## src/rtl/pc_pkg.sv

```systemverilog
// Shared constants and helpers for the PC pipeline register family.
package pc_pkg;

  localparam int PC_W_DEFAULT     = 5;
  localparam int RESET_PC_DEFAULT = 0;

  // Bit positions inside the side-band flag vector.
  localparam int FLAG_RMEM = 0;
  localparam int FLAG_WMEM = 1;

  // Bits needed to hold values 0..value-1 (value >= 2 in practice).
  function automatic int clog2(input int value);
    int r;
    int v;
    r = 0;
    v = value - 1;
    while (v > 0) begin
      r = r + 1;
      v = v >> 1;
    end
    return r;
  endfunction

endpackage

```

## src/rtl/pipe_stage.sv

```systemverilog
// One register slot of the PC pipeline: PC, flags and a valid bit.
module pipe_stage
  import pc_pkg::*;
#(
  parameter int              PC_W   = PC_W_DEFAULT,
  parameter int              FLAG_W = 1,
  parameter logic [PC_W-1:0] RST_PC = '0
) (
  input  logic              clock,
  input  logic              reset,
  input  logic              ld_en,
  input  logic              kill,
  input  logic              d_valid,
  input  logic [PC_W-1:0]   d_pc,
  input  logic [FLAG_W-1:0] d_flag,
  output logic              q_valid,
  output logic [PC_W-1:0]   q_pc,
  output logic [FLAG_W-1:0] q_flag
);

  // kill clears valid/flag but leaves the PC following the normal load/hold path.
  always_ff @(posedge clock) begin
    if (reset) begin
      q_valid <= 1'b0;
      q_pc    <= RST_PC;
      q_flag  <= '0;
    end else begin
      if (ld_en) begin
        q_pc <= d_pc;
      end
      if (kill) begin
        q_valid <= 1'b0;
        q_flag  <= '0;
      end else if (ld_en) begin
        q_valid <= d_valid;
        q_flag  <= d_flag;
      end
    end
  end

endmodule

```

## src/rtl/pc_pipe_reg.sv

```systemverilog
// DEPTH-stage PC/flag/valid pipeline with global stall, flush and occupancy count.
module pc_pipe_reg
  import pc_pkg::*;
#(
  parameter int          PC_W     = PC_W_DEFAULT,
  parameter int          FLAG_W   = 1,
  parameter int          DEPTH    = 1,
  parameter int unsigned RESET_PC = RESET_PC_DEFAULT
) (
  input  logic                        clock,
  input  logic                        reset,
  input  logic                        stall,
  input  logic                        flush,
  input  logic                        valid_i,
  input  logic [PC_W-1:0]             pc_i,
  input  logic [FLAG_W-1:0]           flag_i,
  output logic                        valid_o,
  output logic [PC_W-1:0]             pc_o,
  output logic [FLAG_W-1:0]           flag_o,
  output logic [clog2(DEPTH+1)-1:0]   occ_o
);

  localparam int              OCC_W  = clog2(DEPTH + 1);
  localparam logic [PC_W-1:0] RST_PC = PC_W'(RESET_PC);

  // Handshake: a beat is accepted at a posedge only when valid_i=1, stall=0,
  // flush=0 and reset=0; during stall the producer must keep presenting it.
  logic              ld_en;
  logic              kill;
  logic              st_valid [DEPTH];
  logic [PC_W-1:0]   st_pc    [DEPTH];
  logic [FLAG_W-1:0] st_flag  [DEPTH];
  logic [OCC_W-1:0]  occ_q;
  logic [OCC_W-1:0]  occ_next;
  logic              last_valid;

  assign ld_en = ~stall;
  assign kill  = flush;

  for (genvar k = 0; k < DEPTH; k++) begin : g_stage
    if (k == 0) begin : g_head
      pipe_stage #(.PC_W(PC_W), .FLAG_W(FLAG_W), .RST_PC(RST_PC)) u_stage (
        .clock   (clock),
        .reset   (reset),
        .ld_en   (ld_en),
        .kill    (kill),
        .d_valid (valid_i),
        .d_pc    (pc_i),
        .d_flag  (flag_i),
        .q_valid (st_valid[k]),
        .q_pc    (st_pc[k]),
        .q_flag  (st_flag[k])
      );
    end else begin : g_body
      pipe_stage #(.PC_W(PC_W), .FLAG_W(FLAG_W), .RST_PC(RST_PC)) u_stage (
        .clock   (clock),
        .reset   (reset),
        .ld_en   (ld_en),
        .kill    (kill),
        .d_valid (st_valid[k-1]),
        .d_pc    (st_pc[k-1]),
        .d_flag  (st_flag[k-1]),
        .q_valid (st_valid[k]),
        .q_pc    (st_pc[k]),
        .q_flag  (st_flag[k])
      );
    end
  end

  assign last_valid = st_valid[DEPTH-1];

  // Incremental count: one beat may enter and one may leave per shift.
  always_comb begin
    occ_next = occ_q;
    if (flush) begin
      occ_next = '0;
    end else if (!stall) begin
      occ_next = occ_q + OCC_W'(valid_i) - OCC_W'(last_valid);
    end
  end

  always_ff @(posedge clock) begin
    if (reset) begin
      occ_q <= '0;
    end else begin
      occ_q <= occ_next;
    end
  end

  // Outputs are forced to their reset values combinationally while reset is high.
  always_comb begin
    valid_o = 1'b0;
    pc_o    = RST_PC;
    flag_o  = '0;
    occ_o   = '0;
    if (!reset) begin
      valid_o = last_valid;
      pc_o    = st_pc[DEPTH-1];
      flag_o  = st_flag[DEPTH-1] & {FLAG_W{last_valid}};
      occ_o   = occ_q;
    end
  end

endmodule

```

## config.mk

```make
export PLATFORM = asap7
export DESIGN_NAME = pc_pipe_reg
export DESIGN_NICKNAME = d
export VERILOG_FILES = /design/src/rtl/pc_pkg.sv /design/src/rtl/pipe_stage.sv /design/src/rtl/pc_pipe_reg.sv
export SDC_FILE = /design/constraint.sdc
export NUM_CORES = 1
export LEC_CHECK = 0
export ABC_AREA = 1
export BUFFER_PORTS_ARGS = -buffer_cell BUFx2_ASAP7_75t_R
export CORE_AREA = 1 1 5.4 5.6
export CORNER = TC
export DETAILED_ROUTE_END_ITERATION = 10
export DIE_AREA = 0 0 6.4 6.6
export GPL_ROUTABILITY_DRIVEN = 0
export HOLD_SLACK_MARGIN = 2.0
export PLACE_DENSITY = 0.7
export REMOVE_ABC_BUFFERS = 1
export SLEW_MARGIN = 40
export SYNTH_ARGS = -nofsm -noshare
export SYNTH_HDL_FRONTEND = slang
export SYNTH_HIERARCHICAL = 1
export SYNTH_MINIMUM_KEEP_SIZE = 0
export SYNTH_SLANG_ARGS = --single-unit
```

## constraint.sdc

```tcl
# times in ps, capacitances in fF
create_clock -name clock -period 235 [get_ports clock]
set_clock_uncertainty 5 [all_clocks]
set_input_delay 47 -clock clock [delete_from_list [all_inputs] [get_ports clock]]
set_output_delay 47 -clock clock [all_outputs]
set_load 1 [all_outputs]
```

==> out/metrics.csv, run 1 <==
stage;metric;value;unit
drt;post_drt_wl_per_cell;0.965;um
worst_setup_path;ff2ff_path_depth;6;
timing;rsz0062_at_grt;no;
clock_tree;cts_resized;0;
yosys;ys_types;15;
worst_setup_path;cp_top_family;buffers and inverters;
grt;grt_max_degree;9;
hold_path;hold_path_class;primary input to flip-flop;
floorplan;start_util;39.9;%
cells_and_area;syn_to_final_growth;30.4;%
drt;drt_iter0_drc;10;
placed_design;port_buffers;18;
worst_setup_path;crit_path_max_fanout;4;
clock_tree;cts-root-buf;BUFx2;
clock_tree;clock-sinks;8;
cells_and_area;drive_above_1_share;50.6;%
worst_setup_path;cp_cell_sequence;INVx1 > AND3x1 > BUFx2;
hold_path;hold_depth;3;
grt;grt_pass1_vias;516;
worst_setup_path;end_kind;primary output;
worst_setup_path;startpoint_type;flip-flop;
pwr;vdd.ir_drop.worst;0.00203;V
worst_setup_path;rrSetupSlack;62;ps
clock_tree;postCtsSetupRepairBufs;0;
yosys;synth_seq_cells;8;
cells_and_area;diodes;0;
timing;fmax;4500;MHz
cells_and_area;postLayoutCoreUtil;52.0;%
drt;firstDrtPassIters;2;
yosys;yosys_warnings;33;
worst_setup_path;crit_slowest_cell;DFFHQNx1;
timing;final.setup.tns;0;ps
worst_setup_path;path_depth;3;
worst_setup_path;crit_arrival;170;ps
pwr;power_density;9600;nW/um^2
floorplan;fp-row-count;16;
drt;antenna_left;0;
floorplan;pin_count;19;
worst_setup_path;required;183;ps
yosys;syn_inst;60;
yosys;avgSynthCellArea;0.126;um^2
clock_tree;cts_tree;done;
outcome;status;completed;
drt;wl;109;um
worst_setup_path;r2r_end;occ_q;
grt;groute.usage.overall;4.04;%
clock_tree;clk_pin_slew;16;ps
cells_and_area;final_cell_mix;BUFx2, INVx1, NOR2x1, DFFHQNx1;
clock_tree;cts-hold-fix-buffers;0;
worst_setup_path;crit_path_end;flag_o;
timing;min_period;222;ps
drt;drc;0;
worst_setup_path;reg2reg_from;g_stage[0].g_head.u_stage/q_valid;
pwr;p_leak;7.76;nW
floorplan;dieHeight;6.60;um
timing;min_period_over_period;94.5;%
worst_setup_path;path_class;flip-flop to primary output;
timing;tightest_slew;55.4;ps
timing;slew_viol_final;0;
clock_tree;clk_latency;38;ps
worst_setup_path;worst-path-buf-inv;2;
drt;vias;476;
clock_tree;htreeDepth;1;
clock_tree;clockBufferDepth;2;
floorplan;die_area;42.2;um^2
yosys;synth_seq_area_share;30.9;%
floorplan;core;18.9;um^2
placed_design;post-dp-hpwl;94.5;um
pwr;totalPowerFinal;0.0943;mW
timing;hold_violations;0;
yosys;synth_area;7.54;um^2
grt;gr-total-overflow;0;
timing;setup_viol;0;
cells_and_area;final_common_cell;BUFx2;
cells_and_area;layout.nets;94;
timing;relSlewSlack;82.7;%
grt;grt_pass1_wl;208;um
worst_setup_path;max_stage_delay;48;ps
floorplan;fp.dieW;6.40;um
worst_setup_path;setup.worst_path.start;g_stage[0].g_head.u_stage/q_valid;
clock_tree;cts_made_buffers;3;
job;max_cap_violations;0;
drt;viasPerCell;4.21;
cells_and_area;nFillCells;120;
==> per-layer routing <==
layer / GRT usage, % / vias to the layer above / wire [um]
M1: - / 217 / -
M2: 8.33 / 221 / 43
M3: 6.79 / 27 / 49
M4: 2.35 / 11 / 11
M5: 2.62 / 0 / 5
M6: 0 / 0 / 0
M7: 0 / - / 0
==> worst min-delay path by stage <==
stage / from / endpoint / slack, ps
final: flag_i / g_stage[0].g_head.u_stage/q_flag / 25
after global routing: pc_i[2] / g_stage[0].g_head.u_stage/q_pc[2] / 25
after CTS: flag_i / g_stage[0].g_head.u_stage/q_flag / 25
after detailed placement: g_stage[0].g_head.u_stage/q_flag / g_stage[0].g_head.u_stage/q_flag / 62
after global placement: g_stage[0].g_head.u_stage/q_pc[2] / g_stage[0].g_head.u_stage/q_pc[2] / 62
after floorplan: pc_i[2] / g_stage[0].g_head.u_stage/q_pc[2] / 48
==> metrics by stage <==
| step | cells | setup WS (ps) | instance area (um^2) | hold slack (ps) |
|---|---|---|---|---|
| final | 113 | 12.9 | 9.83 | 24.8 |
| after global routing | 113 | 7.20 | 9.83 | 25.4 |
| after CTS | 113 | 12.8 | 9.83 | 24.9 |
| after detailed placement | 110 | 35.0 | 9.61 | 61.7 |
| after global placement | 110 | 36.7 | 9.61 | 62.0 |
| after floorplan | 59 | 61.4 | 7.28 | 48.1 |
==> synthesized netlist by cell type (all sizes together) <==
cell	number	area share (%)
AOI21	3	4.6
OAI21	6	9.3
NAND2	7	11
BUF	1	3.5
INV	14	11
NOR2	14	21
AND2	6	7.7
AND3	1	1.2
DFFHQN	8	31
==> worst reg2reg max path, stage delays in order (launching register included) <==
cell	delay, ps
DFFHQNx1	48
INVx1	31
INVx3	17
NAND2x2	17
NAND2x2	12
AND2x4	21
NOR2x2	9
==> cell families after synthesis <==
| kind of cell | synth area share, % |
|---|---|
| and+or+nand+nor | 41.0 |
| buffers and inverters | 14.1 |
| DFF | 30.9 |
| AOI/OAI and AO/OA | 13.9 |
==> layout make-up <==
class / instances / area (um^2) / share of cell area, %
multi-input combinational: 37 / 4.14 / 42.1
sequential: 8 / 2.33 / 23.7
timing repair buffer: 19 / 1.40 / 14.2
tap: 32 / 0.933 / 9.50
inverter: 14 / 0.802 / 8.16
clock buffer: 3 / 0.219 / 2.23
==> report_power, final <==
part / internal (mW) / switching, mW / leakage [nW]
logic: 0.00970 / 0.0140 / 5.75
clock network: 0.0131 / 0.0140 / 0.205
registers: 0.0428 / 0.000776 / 1.80
==> registers in the layout (all words and copies together) (netlist names) <==
signal	cells
g_stage.g_head.u_stage/q_flag	1
occ_q	1
g_stage.g_head.u_stage/q_pc	5
g_stage.g_head.u_stage/q_valid	1
(Power assumes the default switching activity.)
==> run 2: changes to the inputs <==
--- a/config.mk
+++ b/config.mk
@@ -9,9 +9,9 @@
 export BUFFER_PORTS_ARGS = -buffer_cell BUFx2_ASAP7_75t_R
-export CORE_AREA = 1 1 5.4 5.6
+export CORE_AREA = 1 1 6.2 6.4
 export CORNER = TC
 export DETAILED_ROUTE_END_ITERATION = 10
-export DIE_AREA = 0 0 6.4 6.6
+export DIE_AREA = 0 0 7.2 7.4
 export GPL_ROUTABILITY_DRIVEN = 0
 export HOLD_SLACK_MARGIN = 2.0
-export PLACE_DENSITY = 0.7
+export PLACE_DENSITY = 0.55
 export REMOVE_ABC_BUFFERS = 1
--- a/constraint.sdc
+++ b/constraint.sdc
@@ -5,2 +5,2 @@
 set_output_delay 47 -clock clock [all_outputs]
-set_load 1 [all_outputs]
+set_load 10 [all_outputs]
==> run 2 against run 1 <==
Net effect: sequential cell count unchanged; first-iteration DRC count is 90% lower; largest power group unchanged; highest routed layer unchanged; critical path depth is 1 higher; design area grew 3.0%.
==> out/metrics.csv, run 2 (synthesized netlist as in run 1, its figures left out) <==
stage;metric;value;unit;change
outcome;status;completed;;
worst_setup_path;crit_path_max_fanout;4;;unchanged
hold_path;hold_depth;3;;unchanged
grt;grt_pass1_vias;518;;+0.39%
cells_and_area;largest-register;g_stage.g_head.u_stage/q_pc;;
placed_design;post-dp-hpwl;100;um;+5.9%
pwr;p_switching;0.0331;mW;+15%
cells_and_area;postLayoutCoreUtil;38.4;%;-14 points
floorplan;fp-row-count;19;;+3
pwr;totalPowerFinal;0.0990;mW;+5.0%
clock_tree;cts-root-buf;BUFx2;;
timing;relSlewSlack;84.2;%;+1.5 points
hold_path;min_from;flag_i;;
drt;firstDrtPassIters;2;;unchanged
floorplan;die_area;53.3;um^2;+26%
clock_tree;cts_tree;done;;
floorplan;pin_count;19;;unchanged
grt;groute.usage.overall;3.19;%;-0.85 points
hold_path;hold_end;g_stage[0].g_head.u_stage/q_flag;;
drt;viasPerCell;4.05;;-3.9%
timing;min_period_over_period;95.5;%;+0.97 points
worst_setup_path;rrSetupSlack;75;ps;+13 ps
cells_and_area;final_common_cell;BUFx2;;
pwr;p_clk_share;26.6;%;-2.1 points
cells_and_area;final_cell_mix;BUFx2, INVx1, NOR2x1, DFFHQNx1;;
pwr;power_density;9790;nW/um^2;+2.0%
pwr;power.share.sequential;44.0;%;-2.2 points
drt;vias;486;;+2.1%
pwr;vdd.ir_drop.worst;0.00258;V;+27%
timing;slew_viol_final;0;;unchanged
floorplan;fp.dieW;7.20;um;+12%
floorplan;dieHeight;7.40;um;+12%
worst_setup_path;end_kind;primary output;;
grt;grt_pass1_wl;203;um;-2.4%
floorplan;core;26.3;um^2;+39%
cells_and_area;largest_reg_flops;5;;unchanged
clock_tree;clk_pin_slew;15;ps;about the same
timing;fin_ws;10.7;ps;-2.27 ps
pwr;p_comb_share;29.3;%;+4.2 points
placed_design;pre_cts_ws;27.7;ps;-7.28 ps
job;max_cap_violations;0;;unchanged
cells_and_area;diodes;0;;unchanged
worst_setup_path;path_class;flip-flop to primary output;;
timing;hold_violations;0;;unchanged
worst_setup_path;startpoint_type;flip-flop;;
worst_setup_path;crit_arrival;172;ps;+2 ps
grt;grt_max_degree;9;;unchanged
worst_setup_path;required;183;ps;about the same
placed_design;dpl.cell_count;117;;+6.4%
worst_setup_path;reg2reg_from;g_stage[0].g_head.u_stage/q_valid;;
clock_tree;clock-sinks;8;;unchanged
timing;fmax;4460;MHz;-1.0%
cells_and_area;layout.cells.non_filler;120;;+6.2%
drt;drc;0;;unchanged
drt;antenna_left;0;;unchanged
timing;rsz0062_at_grt;no;;
drt;wl;113;um;+3.7%
drt;post_drt_wl_per_cell;0.942;um;-2.4%
clock_tree;cts_made_buffers;3;;unchanged
drt;drt_iter0_drc;1;;-9
timing;min_period;224;ps;+2.27 ps
clock_tree;postCtsSetupRepairBufs;0;;unchanged
pwr;p_sw_share;33.4;%;+2.9 points
clock_tree;htreeDepth;1;;unchanged
cells_and_area;drive_above_1_share;52.4;%;+1.8 points
worst_setup_path;ff2ff_path_depth;6;;unchanged
worst_setup_path;r2r_end;occ_q;;
timing;tightest_slew;50.6;ps;-4.74 ps
cells_and_area;syn_to_final_growth;34.2;%;
pwr;p_int;0.0660;mW;+0.66%
hold_path;hold_path_class;primary input to flip-flop;;
cells_and_area;layout.nets;95;;+1.1%
placed_design;port_buffers;18;;unchanged
pwr;p_leak;7.97;nW;+2.7%
cells_and_area;nFillCells;155;;+29%
timing;setup_viol;0;;unchanged
clock_tree;clk_latency;37;ps;about the same
floorplan;start_util;28.6;%;-11 points
grt;gr-total-overflow;0;;unchanged
clock_tree;clockBufferDepth;2;;unchanged
timing;final.setup.tns;0;ps;unchanged
## run 2: repair_timing
| action | CTS | global route |
|---|---|---|
| endpoints found under the setup margin | 2 | 1 |
| resized for setup | 1 | 1 |
| hold buffers | 0 | 0 |
## run 2: cell type report
type	instances	area [um^2]	area share [%]
Tap cell	38	1.11	11.0
Sequential cell	8	2.33	23.1
Multi-Input combinational cell	37	4.14	40.9
Inverter	14	0.816	8.07
Timing Repair Buffer	20	1.50	14.8
Clock buffer	3	0.219	2.16
## run 2: per-layer routing
layer | routed length (um) | global-route usage [%]
M4 | 18 | 2.71
M7 | 0 | 0
M3 | 45 | 5.13
M6 | 0 | 0
M5 | 5 | 1.93
M2 | 45 | 6.28
## run 2: how the worst max path moves through the flow
stage,endpoint,start,depth (start not counted),slack [ps]
after global placement,flag_o,reset,4,28
final,valid_o,g_stage[0].g_head.u_stage/q_valid,4,11
after floorplan,flag_o,g_stage[0].g_head.u_stage/q_valid,2,39
after CTS,flag_o,g_stage[0].g_head.u_stage/q_valid,3,3
after global routing,valid_o,g_stage[0].g_head.u_stage/q_valid,4,3
after detailed placement,flag_o,reset,4,28
## run 2: metrics by stage
stage / area (um^2) / hold WS (ps)
after floorplan: 7.28 / 48.1
after global placement: 9.87 / 61.5
after detailed placement: 9.87 / 62.6
after CTS: 10.1 / 25.9
after global routing: 10.1 / 24.6
final: 10.1 / 26.1
## run 2: worst max-delay path, stage by stage (launching register included)
cell	delay (ps)
DFFHQNx1	52
INVx2	22
INVx3	13
NOR2x1	10
BUFx2	37
## run 2: power groups by stage
| stage | clock network [mW] | logic, mW | registers, mW |
|---|---|---|---|
| after CTS | 0.0271 | 0.0295 | 0.0436 |
| after global routing | 0.0288 | 0.0305 | 0.0437 |
| final | 0.0264 | 0.0290 | 0.0436 |
| after detailed placement | 0 | 0.0294 | 0.0448 |
| after floorplan | 0 | 0.0220 | 0.0447 |
| after global placement | 0 | 0.0293 | 0.0448 |
==> run 3: changes to the inputs <==
- MAX_ROUTING_LAYER: unset -> M5
==> run 3 against run 2 <==
Net effect: clock power barely moved; critical endpoint unchanged; count of clock-buffer cells in the layout did not move; global-route usage rose by 1.1 points; highest routed layer unchanged; design area did not move; final cell count did not move.
==> out/metrics.csv, run 3 (synthesized netlist as in run 1, its figures left out) <==
stage;metric;value;unit;change
outcome;status;completed;;
job;max_cap_violations;0;;unchanged
worst_setup_path;end_kind;primary output;;
clock_tree;htreeDepth;1;;unchanged
drt;vias;479;;-1.4%
clock_tree;cts-root-buf;BUFx2;;
clock_tree;postCtsSetupRepairBufs;0;;unchanged
drt;drc;0;;unchanged
worst_setup_path;reg2reg_from;g_stage[0].g_head.u_stage/q_valid;;
worst_setup_path;rrSetupSlack;75;ps;about the same
cells_and_area;drive_above_1_share;52.4;%;unchanged
worst_setup_path;crit_path_max_fanout;4;;unchanged
pwr;power_density;9800;nW/um^2;+0.19%
clock_tree;cts_resized;1;;unchanged
floorplan;dieHeight;7.40;um;unchanged
cells_and_area;final_common_cell;BUFx2;;
cells_and_area;postLayoutCoreUtil;38.4;%;unchanged
floorplan;fp-row-count;19;;unchanged
worst_setup_path;r2r_end;occ_q;;
drt;viasPerCell;3.99;;-1.4%
worst_setup_path;worst-path-buf-inv;3;;unchanged
timing;tightest_slew;51.3;ps;+0.700 ps
worst_setup_path;required;183;ps;about the same
timing;final.setup.tns;0;ps;unchanged
clock_tree;cts_made_buffers;3;;unchanged
clock_tree;clock-sinks;8;;unchanged
cells_and_area;layout.nets;95;;unchanged
worst_setup_path;startpoint_type;flip-flop;;
clock_tree;clockBufferDepth;2;;unchanged
timing;hold_violations;0;;unchanged
timing;min_period;224;ps;+0.168 ps
clock_tree;clk_latency;37;ps;about the same
worst_setup_path;cp_cell_sequence;INVx2 > INVx3 > NOR2x1 > BUFx2;;
clock_tree;cts_tree;done;;
clock_tree;clk_pin_slew;16;ps;about the same
cells_and_area;nFillCells;158;;+1.9%
drt;drt_iter0_drc;7;;+6
pwr;p_leak;7.97;nW;unchanged
worst_setup_path;cp_top_family;buffers and inverters;;
drt;antenna_left;0;;unchanged
grt;groute.usage.overall;4.30;%;+1.1 points
hold_path;hold_path_class;primary input to flip-flop;;
pwr;vdd.ir_drop.worst;0.00303;V;+17%
floorplan;start_util;28.6;%;unchanged
grt;grt_max_degree;9;;unchanged
cells_and_area;largest-register;g_stage.g_head.u_stage/q_pc;;
hold_path;min_from;flag_i;;
worst_setup_path;crit_arrival;172;ps;about the same
timing;fin_ws;10.5;ps;-0.168 ps
cells_and_area;syn_to_final_growth;34.2;%;unchanged
drt;wl;114;um;+0.88%
grt;grt_pass1_vias;521;;+0.58%
cells_and_area;diodes;0;;unchanged
worst_setup_path;max_stage_delay;53;ps;about the same
cells_and_area;final_cell_mix;BUFx2, INVx1, NOR2x1, DFFHQNx1;;
drt;firstDrtPassIters;2;;unchanged
timing;slew_viol_final;0;;unchanged
timing;rsz0062_at_grt;no;;
grt;gr-total-overflow;0;;unchanged
clock_tree;cts-hold-fix-buffers;0;;unchanged
hold_path;hold_end;g_stage[0].g_head.u_stage/q_flag;;
worst_setup_path;path_class;flip-flop to primary output;;
timing;min_period_over_period;95.5;%;about the same
timing;relSlewSlack;84.0;%;-0.22 points
placed_design;pre_cts_ws;27.1;ps;-0.569 ps
floorplan;fp.dieW;7.20;um;unchanged
cells_and_area;largest_reg_flops;5;;unchanged
hold_path;hold_depth;3;;unchanged
timing;fmax;4450;MHz;about the same
timing;setup_viol;0;;unchanged
floorplan;die_area;53.3;um^2;unchanged
placed_design;post-dp-hpwl;98.5;um;-1.6%
floorplan;pin_count;19;;unchanged
floorplan;core;26.3;um^2;unchanged
worst_setup_path;ff2ff_path_depth;6;;unchanged
grt;grt_pass1_wl;205;um;+0.99%
drt;post_drt_wl_per_cell;0.950;um;+0.88%
placed_design;port_buffers;18;;unchanged
worst_setup_path;crit_slowest_cell;DFFHQNx1;;
## run 3: cell counts in the layout (fill, tap and decap cells not counted)
No cell type changed its count.
## run 3: per-stage QoR
step / std cells / area [um^2] / power [mW] / hold slack (ps)
finish: 120 / 10.1 / 0.0992 / 26.3
global route: 120 / 10.1 / 0.103 / 25.0
CTS: 120 / 10.1 / 0.100 / 25.8
detailed placement: 117 / 9.87 / 0.0742 / 62.3
global placement: 117 / 9.87 / 0.0740 / 61.5
floorplan: 59 / 7.28 / 0.0667 / 48.1
## run 3: worst max-delay path by stage
stage	from	endpoint	cells after the start
6_report	g_stage[0].g_head.u_stage/q_valid	valid_o	4
5_1_grt	g_stage[0].g_head.u_stage/q_valid	valid_o	4
4_1_cts	g_stage[0].g_head.u_stage/q_valid	flag_o	3
3_5_place_dp	reset	flag_o	4
3_3_place_gp	reset	flag_o	4
2_1_floorplan	g_stage[0].g_head.u_stage/q_valid	flag_o	2
## run 3: worst min-delay path, cell delays in order
cell and delay (ps):
BUFx2 15, NAND2x1 10, AOI21x1 9
## run 3: layout make-up
type	instances	area, um^2	share of cell area, %
multi-input cells	37	4.14	40.9
repair buffers	20	1.50	14.8
inverters	14	0.816	8.07
flip-flops and latches	8	2.33	23.1
well taps	38	1.11	11.0
clock buffers	3	0.219	2.16
## run 3: where the power goes
group          switching, mW  internal, mW
clock                 0.0135        0.0131
combinational         0.0189        0.0101
sequential          0.000817        0.0428
## run 3: routing by layer
layer	wire length [um]	global-route usage, %	up-vias
M7	0	-	-
M6	0	-	0
M5	7	2.18	0
M4	13	2.08	10
M3	41	4.94	24
M2	51	7.35	226
M1	-	-	219
